[src/rtl/decryption_r2_if.sv]
// Request/result bundle for decryption_r2: operands in, busy/done/err and the
// recovered key and plaintext out, plus the FSM state for observation.
interface decryption_r2_if #(
   parameter int EXP_W = 64,
   parameter int P_W   = 32
);
   // start is a one-shot request: it is taken only while busy is low and the
   // block is idle; there is no back-pressure, the requester watches busy/done.
   logic             start;
   logic [EXP_W-1:0] c1;
   logic [P_W-1:0]   p;
   logic [EXP_W-1:0] exp;
   logic             busy;
   logic             done;
   logic             err;
   logic [EXP_W-1:0] k_o;
   logic [EXP_W-1:0] r2_o;
   logic [1:0]       fsm_state;

   modport master (
      output start, c1, p, exp,
      input  busy, done, err, k_o, r2_o, fsm_state
   );

   modport slave (
      input  start, c1, p, exp,
      output busy, done, err, k_o, r2_o, fsm_state
   );
endinterface

[src/rtl/decryption_r2.sv]
// Receiver R2 stage: k = exp mod p by bit-serial restoring remainder, r2 = c1 ^ k.
// Optional macro DECRYPT_FAST_PATH_EN: exp < p skips the serial reduction.
module decryption_r2 #(
   parameter int EXP_W = 64,
   parameter int P_W   = 32
) (
   input logic               clk,
   input logic               rst,
   decryption_r2_if.slave    bus
);
   localparam int CNT_W = $clog2(EXP_W);

   typedef enum logic [1:0] {
      IDLE = 2'd0,
      CALC = 2'd1,
      FIN  = 2'd2
   } state_t;

   state_t           state;
   logic [EXP_W-1:0] c1_q;
   logic [P_W-1:0]   p_q;
   logic [EXP_W-1:0] exp_q;
   logic [P_W:0]     rem;
   logic [CNT_W-1:0] cnt;
   logic             busy;
   logic             done;
   logic             err;
   logic [EXP_W-1:0] k_o;
   logic [EXP_W-1:0] r2_o;

   logic [P_W:0]     t;
   logic [P_W:0]     rem_next;
   logic             fast_ok;

   // One restoring step: shift in the next exponent bit, subtract p if it fits.
   always_comb begin
      t        = {rem[P_W-1:0], exp_q[cnt]};
      rem_next = t;
      if (t >= {1'b0, p_q}) begin
         rem_next = t - {1'b0, p_q};
      end
   end

`ifdef DECRYPT_FAST_PATH_EN
   assign fast_ok = (bus.exp < {{(EXP_W-P_W){1'b0}}, bus.p});
`else
   assign fast_ok = 1'b0;
`endif

   always_ff @(posedge clk or negedge rst) begin
      if (!rst) begin
         state <= IDLE;
         c1_q  <= '0;
         p_q   <= '0;
         exp_q <= '0;
         rem   <= '0;
         cnt   <= '0;
         busy  <= 1'b0;
         done  <= 1'b0;
         err   <= 1'b0;
         k_o   <= '0;
         r2_o  <= '0;
      end else begin
         done <= 1'b0;
         err  <= 1'b0;
         case (state)
            IDLE: begin
               if (bus.start) begin
                  c1_q  <= bus.c1;
                  p_q   <= bus.p;
                  exp_q <= bus.exp;
                  cnt   <= CNT_W'(EXP_W - 1);
                  busy  <= 1'b1;
                  if (bus.p == '0) begin
                     rem   <= '0;
                     state <= FIN;
                  end else if (fast_ok) begin
                     rem   <= {1'b0, bus.exp[P_W-1:0]};
                     state <= FIN;
                  end else begin
                     rem   <= '0;
                     state <= CALC;
                  end
               end
            end
            CALC: begin
               rem <= rem_next;
               cnt <= cnt - 1'b1;
               if (cnt == '0) begin
                  state <= FIN;
               end
            end
            FIN: begin
               done  <= 1'b1;
               busy  <= 1'b0;
               state <= IDLE;
               if (p_q == '0) begin
                  err  <= 1'b1;
                  k_o  <= '0;
                  r2_o <= '0;
               end else begin
                  // rem[P_W] is always zero here, so this is a plain zero-extension.
                  k_o  <= EXP_W'(rem);
                  r2_o <= c1_q ^ EXP_W'(rem);
               end
            end
            default: begin
               state <= IDLE;
               busy  <= 1'b0;
            end
         endcase
      end
   end

   assign bus.busy      = busy;
   assign bus.done      = done;
   assign bus.err       = err;
   assign bus.k_o       = k_o;
   assign bus.r2_o      = r2_o;
   assign bus.fsm_state = state;
endmodule

[src/flat_wrapper.sv]
// flat-port wrapper written by rule: the top's interface ports become plain ports
module decryption_r2_flat 
#(
   parameter int EXP_W = 64,
   parameter int P_W   = 32
)
  (clk, rst, bus_start, bus_c1, bus_p, bus_exp, bus_busy, bus_done, bus_err, bus_k_o, bus_r2_o, bus_fsm_state);
  decryption_r2_if #(.EXP_W(EXP_W), .P_W(P_W)) bus_i ();
  input logic clk;
  input logic rst;
  input wire logic [$bits(bus_i.start)-1:0] bus_start;
  input wire logic [$bits(bus_i.c1)-1:0] bus_c1;
  input wire logic [$bits(bus_i.p)-1:0] bus_p;
  input wire logic [$bits(bus_i.exp)-1:0] bus_exp;
  output wire logic [$bits(bus_i.busy)-1:0] bus_busy;
  output wire logic [$bits(bus_i.done)-1:0] bus_done;
  output wire logic [$bits(bus_i.err)-1:0] bus_err;
  output wire logic [$bits(bus_i.k_o)-1:0] bus_k_o;
  output wire logic [$bits(bus_i.r2_o)-1:0] bus_r2_o;
  output wire logic [$bits(bus_i.fsm_state)-1:0] bus_fsm_state;
  assign bus_i.start = bus_start;
  assign bus_i.c1 = bus_c1;
  assign bus_i.p = bus_p;
  assign bus_i.exp = bus_exp;
  assign bus_busy = bus_i.busy;
  assign bus_done = bus_i.done;
  assign bus_err = bus_i.err;
  assign bus_k_o = bus_i.k_o;
  assign bus_r2_o = bus_i.r2_o;
  assign bus_fsm_state = bus_i.fsm_state;
  decryption_r2 #(.EXP_W(EXP_W), .P_W(P_W)) u_core (.clk(clk), .rst(rst), .bus(bus_i));
endmodule
[config.mk]
export PLATFORM = asap7
export DESIGN_NAME = decryption_r2_flat
export DESIGN_NICKNAME = d
export VERILOG_FILES = /design/src/rtl/decryption_r2_if.sv /design/src/rtl/decryption_r2.sv /design/src/flat_wrapper.sv
export SDC_FILE = /design/constraint.sdc
export NUM_CORES = 1
export LEC_CHECK = 0
export ABC_AREA = 1
export BUFFER_PORTS_ARGS = -buffer_cell BUFx2_ASAP7_75t_R
export CORE_ASPECT_RATIO = 0.9
export CORE_MARGIN = 2.5
export CORE_UTILIZATION = 41
export CORNER = TC
export CTS_BUF_LIST = BUFx4_ASAP7_75t_R
export DETAILED_ROUTE_END_ITERATION = 7
export PLACE_DENSITY = 0.6
export SETUP_SLACK_MARGIN = 5.0
export SYNTH_ARGS = -nofsm -noshare
export SYNTH_HDL_FRONTEND = slang
export SYNTH_SLANG_ARGS = --single-unit
[constraint.sdc]
# times in ps, capacitances in fF
create_clock -name clk -period 630 [get_ports clk]
set_input_delay 63 -clock clk [delete_from_list [all_inputs] [get_ports clk]]
set_output_delay 63 -clock clk [all_outputs]
set_load 0.5 [all_outputs]
### Word level (Yosys, flattened, before mapping)

Cells that the tools add are included.

* add/subtract/negate cells: 2
* mux-type cells: 18
* bitwise logic cells: 2
* equal/unequal tests: 4
* order comparisons: 2
* reduce and logical (&&, ||, !) cells: 9

Operator list (number)
* 33-bit 2-to-1 mux: 3
* 33-bit case mux with 2 select lines: 1
* 32-bit zero test: 2
* 64-bit 2-to-1 mux: 1
* 64-bit by 33-bit bitwise XOR with 64-bit output: 1
* 33-bit by 32-bit >= comparator with 1-bit output: 1
* 33-bit by 32-bit subtractor with 33-bit output: 1
* 6-bit case mux with 2 select lines: 1
* 2-bit AND reduction: 4
* 6-bit by 7-bit less-than comparator with 1-bit output, second input constant: 1
* 1-bit binary-select mux with 6-bit select: 1
* 6-bit zero test: 1
* 2-bit 2-to-1 mux: 3
* 6-bit 2-to-1 mux: 1
* 6-bit by 1-bit subtractor with 6-bit output, second input constant: 1
* 1-bit 2-to-1 mux: 5
* 2-bit case mux with 2 select lines: 1
* 2-bit by 1-bit == test with 1-bit output, second input constant: 1
* 2-bit == test, second input constant: 1
* 2-bit zero test: 1
* 2-bit by 1-bit inequality test with 1-bit output, second input constant: 1
* 2-bit inequality test, second input constant: 1
* 1-bit case mux with 2 select lines: 1
* 2-bit nonzero test: 1
* 1-bit NOT: 1

* flip-flop bits (word level): 332
* output and inout port bits: 133
* word-level logic and storage cells: 48
* input bits: 163

### Logic depth before layout (Yosys ltp)

Gate-level depths: netlist of run 1.

* depth after elaboration: 5
* gate-level depth with buffers: 22
* mapped depth without buffers: 20

### Worst setup path before layout of run 1

Ideal clock, no wire load.

* path type: flip-flop to flip-flop
* start: reg u_core.cnt[1]
* end: reg u_core.rem[28]
* arrival time: 505.3 ps
* setup time: 26.8 ps
* buffers on the path: 2
* required time: 603.2 ps
* path slack: 97.9 ps
* cell stages (with the launch flop): 22
* clock period less this slack: 532.1 ps
* cell sequence: DFFASRHQNx1 BUFx12f BUFx4f AOI21x1 AND2x2 OAI21x1 AOI21x1 OAI21x1 AOI21x1 NOR2x1 NAND2x1 FAx1 INVx1 AO21x1 AO21x1 AO21x1 AOI21x1 OA21x2 OAI21x1 XNOR2x2 AO21x1 OAI22x1

* word-level cells in the longest chain between the ends: 5
* elaborated cells on any way between the ends: 6
* classes of those cells: add/sub (1); order compare (1); mux (4)

RTL lines
* start: declaration: line decryption_r2.sv:24 `logic [CNT_W-1:0] cnt;`
* start signal: assignment: line decryption_r2.sv:72 `cnt <= CNT_W'(EXP_W - 1);`
* start signal: assignment: line decryption_r2.sv:88 `cnt <= cnt - 1'b1;`
* 1-bit binary-select mux with 6-bit select *: line decryption_r2.sv:37 `t = {rem[P_W-1:0], exp_q[cnt]};`
* 1-bit 2-to-1 mux (implied by the code) *: line decryption_r2.sv:37
* 33-bit by 32-bit subtractor with 33-bit output or 33-bit by 32-bit >= comparator with 1-bit output (tied branches): line decryption_r2.sv:40, decryption_r2.sv:39
* 33-bit 2-to-1 mux *: line decryption_r2.sv:39 `if (t >= {1'b0, p_q}) begin`
* 33-bit case mux with 2 select lines *: line decryption_r2.sv:66 `case (state)`
* end signal: assignment: line decryption_r2.sv:78 `rem <= {1'b0, bus.exp[P_W-1:0]};`
* end signal: assignment: line decryption_r2.sv:87 `rem <= rem_next;`
* end: declaration: line decryption_r2.sv:23 `logic [P_W:0] rem;`

Every way passes the cells marked *; elsewhere a longest branch is shown, timed or not. The select of a mux whose other input is x is not followed.
A chain may end at the register's enable or synchronous reset.

### Worst setup path in the final report of run 1

* start: reg u_core.cnt[0]
* end: reg u_core.rem[28]

The elaborated chain is that of the path after synthesis.

==> flow_summary.toml, run 1 <==
[drt]
drt_wl_total_mm = 6.60
first_pass_iters = 4
routedWlPerCell_um = 2.27
drc = 0
drt_iter0_drc = 413
vias_per_cell = 6.58
dr_total_vias = 19100
ant_nets = 0

[cts]
numCtsBuffers = 55
cts_tree = "built"
clockRootBuffer = "BUFx4"
cts.clk_slew.worst_paths_ps = 18
cts_buffer_depth = 3
clk_latency_ps = 106
cts_sinks = 301
h-tree-depth = 2

[critical_path]
arrival_ps = 675
rr_worst_depth = 21
critical_path_class = "flip-flop to flip-flop"
r2r_setup_slack_ps = 35
endpoint_kind = "flip-flop"
start_kind = "flip-flop"
r2r-start = "u_core.cnt[0]"
timing.rr.end = "u_core.rem[28]"
critPathRequiredTime_ps = 710
critPathMaxFanout = 11

[cells_and_area]
layout_commonest_cell = "BUFx2"
syn_to_final_growth_pct = 26.6
fin_area_um2 = 312
final_layout_size_suffix_gt1_frac = 0.350
layout.nets = 2815
final_cell_mix = "601 x BUFx2, 301 x DFFASRHQNx1, 301 x TIEHIx1, 257 x AO21x1, 236 x NOR2x1"
antenna_cells = 0
fill_cells = 3222
final_util = 0.527

[min_path]
hold_depth = 4
holdPathEnd = "u_core.c1_q[59]"
hold_path_startpoint = "bus_c1[59]"
min_path_type = "input port to flip-flop"

[global_route]
gr-usage-all-layers = 0.0885
grt_pass1_wl_mm = 9.97
grt_max_degree = 156
grt_pass1_vias = 17800
grt_overflow = 0

[die]
die_h_um = 28.3
start_util = 0.416
io_pins = 296
die_area_um2 = 872
die_x_um = 30.9
row_count = 85
core_um2 = 592

[logic_synthesis]
synthCells = 1774
ys_seq_area_frac = 0.463
synth_cell_types = 36
synth_area_um2 = 247
synth_seq_cells = 301
avgSynthCellArea_um2 = 0.139
yosys_warnings = 1

[timing]
max-slew-margin-rel = -0.0205
grt_setup_unrepaired = "no"
max_freq_ghz = 1.68
worst_pin_slew_ps = 327
layout_min_cycle_time_ps = 595
whs_ps = 11.1
fin_setup_tns_ps = 0
setup_viol = 0
slew_violations = 29
fin_crit_sh = 0.945
skew_ps = 8.83
hold_viol_final = 0

[placed_design]
dpl-instance-area_um2 = 278
gp_congestion = 0.560
post-dp-hpwl_mm = 4.76
io_buffers = 264

[power_and_ir_drop]
pwr_density_cell_nw_per_um2 = 9380
power.total_mw = 2.93
peakVddDrop_mv = 4.12
p_leak_nw = 212

[flow_run]
drv_cap = 0

[run_status]
violations = "slew limit"
status = "finished, violations left"
flip-flops by register name, indices dropped and copies added, names as in the netlist:
| register | count |
|---|---|
| u_core.bus.done | 1 |
| u_core.bus.busy | 1 |
| u_core.bus.err | 1 |
| u_core.p_q | 32 |
| u_core.c1_q | 64 |
| u_core.bus.k_o | 33 |
| u_core.exp_q | 64 |
| u_core.bus.fsm_state | 2 |
| u_core.bus.r2_o | 64 |
| u_core.rem | 33 |
| u_core.cnt | 6 |
logic make-up after synthesis:
kind of cell | count (synthesis) | synth area share
buffers and inverters | 347 | 0.0820
DFF | 301 | 0.463
xor gates and xnor gates | 52 | 0.0338
AOI/OAI and AO/OA | 534 | 0.227
other | 2 | 0.000355
adders and majority gates | 1 | 0.000828
and+or+nand+nor | 537 | 0.194
layer usage:
layer / GRT usage / up-vias / routed length, um
M1: - / 7234 / -
M2: 0.206 / 10500 / 2610
M3: 0.171 / 1096 / 2990
M4: 0.0310 / 247 / 667
M5: 0.0258 / 2 / 325
M6: 0 / 2 / 0
M7: 0 / - / 0
timing repair:
action	4_1_cts	5_1_grt
resized for setup	0	4
setup buffers	0	1
hold endpoints to repair	234	14
hold buffers	324	14
setup endpoints to repair	0	3
cells in the mapped netlist:
cell type,n,share of area
OR4x1,6,0.0025
XNOR2x2,43,0.028
AO32x1,34,0.016
NAND3x1,2,0.0013
BUFx6f,7,0.0041
AND5x1,5,0.0024
TIEHIx1,1,0.00018
AND2x2,107,0.038
AO21x1,257,0.091
TIELOx1,1,0.00018
AND3x1,45,0.016
OR2x2,15,0.0053
AO221x1,3,0.0018
DFFASRHQNx1,301,0.46
FAx1,1,0.00083
NAND2x1,101,0.036
INVx5,2,0.00083
BUFx12f,2,0.0021
OA21x2,44,0.018
OAI21x1,51,0.024
INVx1,212,0.038
AOI22x1,1,0.00059
BUFx3,4,0.0014
INVx2,1,0.00024
BUFx4f,3,0.0014
OAI22x1,14,0.0083
OR5x1,5,0.0024
XOR2x2,9,0.0059
BUFx2,116,0.034
AND4x1,6,0.0025
AOI21x1,62,0.029
AO22x1,64,0.034
NOR3x1,2,0.0013
AOI221x1,4,0.0033
NOR2x1,237,0.084
OR3x1,6,0.0021
layout make-up:
class,count,area (um2),share of cell area
tie,332,14.5,0.0465
inverter,215,9.56,0.0306
clock buffer,84,8.57,0.0274
timing repair buffer,622,46.3,0.148
tap,213,6.21,0.0199
sequential,301,114,0.365
clock inverter,12,0.773,0.00247
multi-input combinational,1124,112,0.359
power breakdown:
group / total [mW] / switching [mW] / leakage, nW / internal [mW]
Clock: 0.454 / 0.214 / 10.8 / 0.240
Sequential: 1.06 / 0.207 / 50.5 / 0.856
Combinational: 1.41 / 0.716 / 151 / 0.697
critical path, cell delays in order, from the launching register on:
cell         delay, ps
DFFASRHQNx1         88
BUFx3               32
BUFx3               28
OR2x2               29
AOI21x1             13
OAI21x1             14
AOI21x1             17
OAI21x1             14
AOI21x1             18
NOR2x2              23
NAND2x1             25
FAx1                31
INVx1               17
AO21x1              25
AO21x1              25
AO21x1              29
AOI21x1             18
OA21x2              32
OAI21x1             18
XNOR2x2             37
AO21x1              22
OAI22x1             12
per-stage QoR:
step | std cells | worst slack, ps
6_report | 2903 | 34.8
5_1_grt | 2903 | 9.27
4_1_cts | 2887 | 37.5
3_5_place_dp | 2467 | 37.7
3_3_place_gp | 2467 | 43.2
2_1_floorplan | 2104 | 97.9
worst max-delay path by stage:
stage,start,end,cells after the start
floorplan,u_core.cnt[1],u_core.rem[28],21
global placement,u_core.cnt[0],u_core.rem[26],20
detailed placement,u_core.cnt[0],u_core.rem[26],20
CTS,u_core.cnt[0],u_core.rem[28],20
global route,u_core.cnt[0],u_core.rem[28],21
finish,u_core.cnt[0],u_core.rem[28],21
(Power assumes the default switching activity.)
==> inputs of run 2 (changes only) <==
CORE_ASPECT_RATIO = 1.1   (was 0.9)
==> run 2 against run 1 <==
  * The run now ends clean
  * Worst setup slack worse by 15 ps
  * Sequential share of layout area up 0.22 points
  * Critical path depth unchanged
  * Via count down 1.1%
  * First-iteration DRC count up 19%
  * Largest power group unchanged
==> flow_summary.toml, run 2 (synthesized netlist as in run 1, its figures left out) <==
[min_path]
min_path_type = "input port to async pin"

[cells_and_area]
fin_area_um2 = 310
antenna_cells = 0
final_util = 0.524
fill_cells = 3216
layout_commonest_cell = "BUFx2"
final_layout_size_suffix_gt1_frac = 0.346
layout.nets = 2814
stdcell_count = 2862
largestRegisters = "u_core.bus.r2_o: 64 flops, u_core.c1_q: 64 flops, u_core.exp_q: 64 flops"
final_cell_mix = "598 x BUFx2, 301 x DFFASRHQNx1, 301 x TIEHIx1, 257 x AO21x1, 237 x NOR2x1"
syn_to_final_growth_pct = 25.9

[power_and_ir_drop]
peakVddDrop_mv = 2.76
power.total_mw = 2.88
p_leak_nw = 211
pwr_density_cell_nw_per_um2 = 9260

[cts]
clockRootBuffer = "BUFx4"
numCtsBuffers = 52
clk_latency_ps = 108
h-tree-depth = 2
cts_tree = "built"
cts_setup_buffers = 0
cts.clk_slew.worst_paths_ps = 17
cts_buffer_depth = 3
cts_sinks = 301

[run_status]
status = "finished clean"

[drt]
routedWlPerCell_um = 2.29
drt_wl_total_mm = 6.56
topRoutingLayerUsed = "M5"
first_pass_iters = 4
vias_per_cell = 6.61
drt_iter0_drc = 492
wl_m3_mm = 3.08
dr_total_vias = 18900
ant_nets = 0
m4_length_um = 667
m2Wirelength_mm = 2.50
drc = 0

[timing]
whs_ps = 8.24
max_freq_ghz = 1.64
fin_crit_sh = 0.969
layout_min_cycle_time_ps = 610
max-slew-margin-rel = 0.186
slew_violations = 0
finalWorstSetupSlack_ps = 19.7
setup_viol = 0
hold_viol_final = 0
skew_ps = 11.9
fin_setup_tns_ps = 0
worst_pin_slew_ps = 260

[placed_design]
dp_cells = 2448
gp_congestion = 0.583
io_buffers = 264
post-dp-hpwl_mm = 4.78
place_ws_ps = 21.3
dpl-instance-area_um2 = 278

[critical_path]
critPathRequiredTime_ps = 712
start_kind = "flip-flop"
critPathMaxFanout = 50
critical_path_class = "flip-flop to flip-flop"
arrival_ps = 693
endpoint_kind = "flip-flop"

[global_route]
gr-usage-all-layers = 0.0883
grt_pass1_vias = 17700
grt_max_degree = 101
grt_overflow = 0
grt_pass1_wl_mm = 9.85

[die]
io_pins = 296
row_count = 94
die_area_um2 = 872
die_h_um = 30.7
start_util = 0.417
die_x_um = 28.4
core_um2 = 592

[flow_run]
drv_cap = 0
-- run 2: changes by cell type in the layout (fill, tap and decap cells not counted), sizes merged --
cell     change
BUF         -12
INV          -5
CKINVDC      +1
-- run 2: final timing paths --
| path | to | cells after the start | startpoint | slack (ps) |
|---|---|---|---|---|
| min in group clk | u_core.c1_q[57] | 4 | bus_c1[57] | 10 |
| setup / recovery | u_core.rem[26] | 21 | u_core.cnt[0] | 20 |
| setup reg to reg | u_core.rem[26] | 21 | u_core.cnt[0] | 20 |
| hold reg to reg | u_core.bus.r2_o[8] | 2 | u_core.bus.r2_o[8] | 67 |
| hold / removal | u_core.p_q[9] | 4 | rst | 8 |
| max in group asynchronous | u_core.exp_q[19] | 5 | rst | 510 |
-- run 2: repair_timing --
action,4_1_cts,5_1_grt
hold endpoints to repair,258,11
hold buffers,325,11
setup endpoints to repair,0,3
-- run 2: worst max-delay path, cell delays in order, from the launching register on --
cell and delay (ps):
DFFASRHQNx1 58, BUFx8 45, CKINVDCx8 33, NAND2x1 14, AND2x2 23, OAI21x1 13
AOI21x1 15, OAI21x1 18, AOI21x1 13, NOR2x1 27, NAND2x1 23, FAx1 40
INVx1 16, AO21x1 26, AO21x1 27, AO21x1 32, AO21x1 38, AOI21x1 21
OA21x2 27, XNOR2x2 24, NOR2x1 11, OAI21x1 18
-- run 2: cell type report --
type	count	area (um2)	share of cell area
sequential	301	114	0.367
multi-input combinational	1124	112	0.361
timing repair buffer	624	46.7	0.150
tie	332	14.5	0.0468
inverter	215	9.78	0.0315
clock buffer	70	7.14	0.0230
tap	188	5.48	0.0177
clock inverter	8	0.569	0.00183
-- run 2: report_power, final --
| part | internal, mW | switching (mW) | total [mW] |
|---|---|---|---|
| Sequential | 0.855 | 0.205 | 1.06 |
| Combinational | 0.694 | 0.717 | 1.41 |
| Clock | 0.200 | 0.204 | 0.404 |
-- run 2: metal layers --
| layer | global-route usage | vias up |
|---|---|---|
| M7 | 0 | - |
| M1 | - | 7217 |
| M5 | 0.0258 | 0 |
| M4 | 0.0297 | 230 |
| M2 | 0.200 | 10400 |
| M3 | 0.177 | 1040 |
| M6 | 0 | 0 |
==> inputs of run 3 (changes only) <==
REMOVE_ABC_BUFFERS = 1   (was unset)
==> run 3 against run 2 <==
  * Total power is 1.3% higher
  * Via count decreased by 0.27%
  * Hold slack lost 3.3 ps
  * Cell area barely moved
  * Register-to-register slack improved by 2 ps
  * Count of clock-buffer cells in the layout rose by 13
  * Final cell count down 0.28%
  * Fmax grew 0.25%
  * Utilization about the same
  * Non-clock buffer count fell by 20
  * Die area stayed put
  * Combinational power about the same
  * Critical endpoint unchanged
  * Largest cell class unchanged
  * Largest power group unchanged
==> flow_summary.toml, run 3 (synthesized netlist as in run 1, its figures left out) <==
[run_status]
status = "finished clean"

[cells_and_area]
largestRegisters = "u_core.bus.r2_o: 64 flops, u_core.c1_q: 64 flops, u_core.exp_q: 64 flops"
antenna_cells = 0
final_cell_mix = "586 x BUFx2, 301 x DFFASRHQNx1, 301 x TIEHIx1, 257 x AO21x1, 237 x NOR2x1"
final_layout_size_suffix_gt1_frac = 0.344
fill_cells = 3186
layout_commonest_cell = "BUFx2"
fin_area_um2 = 310
layout.nets = 2796
regArea_um2 = 114
multi_input_area_um2 = 112
syn_to_final_growth_pct = 25.9

[critical_path]
endpoint_kind = "flip-flop"
critical_path_class = "flip-flop to flip-flop"
critPathRequiredTime_ps = 710
critPathMaxFanout = 50
start_kind = "flip-flop"
arrival_ps = 688

[placed_design]
place_ws_ps = 28.1
dpl-instance-area_um2 = 277
gp_congestion = 0.569
post-dp-hpwl_mm = 4.57
io_buffers = 264

[die]
die_x_um = 28.4
core_um2 = 592
die_h_um = 30.7
start_util = 0.417
io_pins = 296
die_area_um2 = 872
row_count = 94

[min_path]
min_path_type = "input port to async pin"

[drt]
drc = 0
vias_per_cell = 6.61
routedWlPerCell_um = 2.26
dr_total_vias = 18900
drt_iter0_drc = 460
drt_wl_total_mm = 6.46
first_pass_iters = 4
ant_nets = 0

[timing]
slew_violations = 0
skew_ps = 8.64
grt_setup_unrepaired = "yes"
setup_viol = 0
hold_viol_final = 0
fin_crit_sh = 0.966
layout_min_cycle_time_ps = 609
finalWorstSetupSlack_ps = 21.2
max_freq_ghz = 1.64
max-slew-margin-rel = 0.0739
worst_pin_slew_ps = 296

[cts]
h-tree-depth = 2
cts_sinks = 301
clk_latency_ps = 103
cts_buffer_depth = 3
cts.clk_slew.worst_paths_ps = 19
cts_tree = "built"
numCtsBuffers = 54
clockRootBuffer = "BUFx4"

[global_route]
grt_pass1_vias = 17900
grt_pass1_wl_mm = 9.82
gr-usage-all-layers = 0.0873
grt_max_degree = 124
grt_overflow = 0

[power_and_ir_drop]
power.total_mw = 2.91
peakVddDrop_mv = 3.55
p_leak_nw = 212
pwr_density_cell_nw_per_um2 = 9380

[flow_run]
drv_cap = 0
## run 3: changes by cell type in the layout (fill, tap and decap cells not counted), moves of 2 or more
cell,before,now
BUFx10,2,4
BUFx2,598,586
BUFx3,16,8
BUFx4,70,83
BUFx6f,5,3
BUFx8,3,1
## run 3: through the flow
step	utilization	setup TNS (ps)	cells	hold slack, ps
global placement	0.468	0	2440	67.2
global route	0.524	0	2854	0.310
finish	0.524	0	2854	4.91
CTS	0.523	0	2853	4.78
detailed placement	0.468	0	2440	67.5
floorplan	-	-138916	1972	41.8
## run 3: cell type report
cell class                 instances  area share
clock buffer                      83      0.0273
clock inverter                     7     0.00136
inverter                         215      0.0317
multi-input combinational       1124       0.362
sequential                       301       0.368
tap                              188      0.0177
tie                              332      0.0468
timing repair buffer             604       0.146
## run 3: worst paths after layout
kind | slack [ps] | start | end | cells past startpoint
max in group asynchronous | 445 | rst | u_core.c1_q[0] | 4
worst max-delay path | 21 | u_core.cnt[0] | u_core.rem[26] | 21
worst min-delay path | 5 | rst | u_core.bus.r2_o[41] | 3
min in group clk | 13 | bus_exp[35] | u_core.exp_q[35] | 4
worst min register to register | 67 | u_core.bus.r2_o[29] | u_core.bus.r2_o[29] | 2
worst max register to register | 21 | u_core.cnt[0] | u_core.rem[26] | 21
## run 3: layer usage
metal | vias to the layer above | wire (um) | GRT usage
M1 | 7191 | - | -
M7 | - | 0 | 0
M5 | 0 | 282 | 0.0235
M6 | 0 | 0 | 0
M3 | 959 | 3130 | 0.179
M2 | 10500 | 2430 | 0.191
M4 | 226 | 617 | 0.0321
## run 3: power by group
part | switching (mW) | internal [mW]
sequential | 0.208 | 0.856
combinational | 0.711 | 0.695
clock | 0.207 | 0.235
total | 1.13 | 1.79
## run 3: critical path, stage by stage, from the launching register on
cell,delay (ps)
DFFASRHQNx1,61
BUFx10,37
CKINVDCx10,33
NAND2x1,12
AND2x2,23
OAI21x1,14
AOI21x1,16
OAI21x1,18
AOI21x1,14
NOR2x1,29
NAND2x1,23
FAx1,41
INVx1,15
AO21x1,26
AO21x1,27
AO21x1,32
AO21x1,37
AOI21x1,22
OA21x2,27
XNOR2x2,23
NOR2x1,11
OAI21x1,19
## run 3: timing repair
item,4_1_cts,5_1_grt
endpoints found under the setup margin,0,4
setup buffers,0,0
hold endpoints to repair,264,0
resized for setup,0,6
hold buffers,323,0
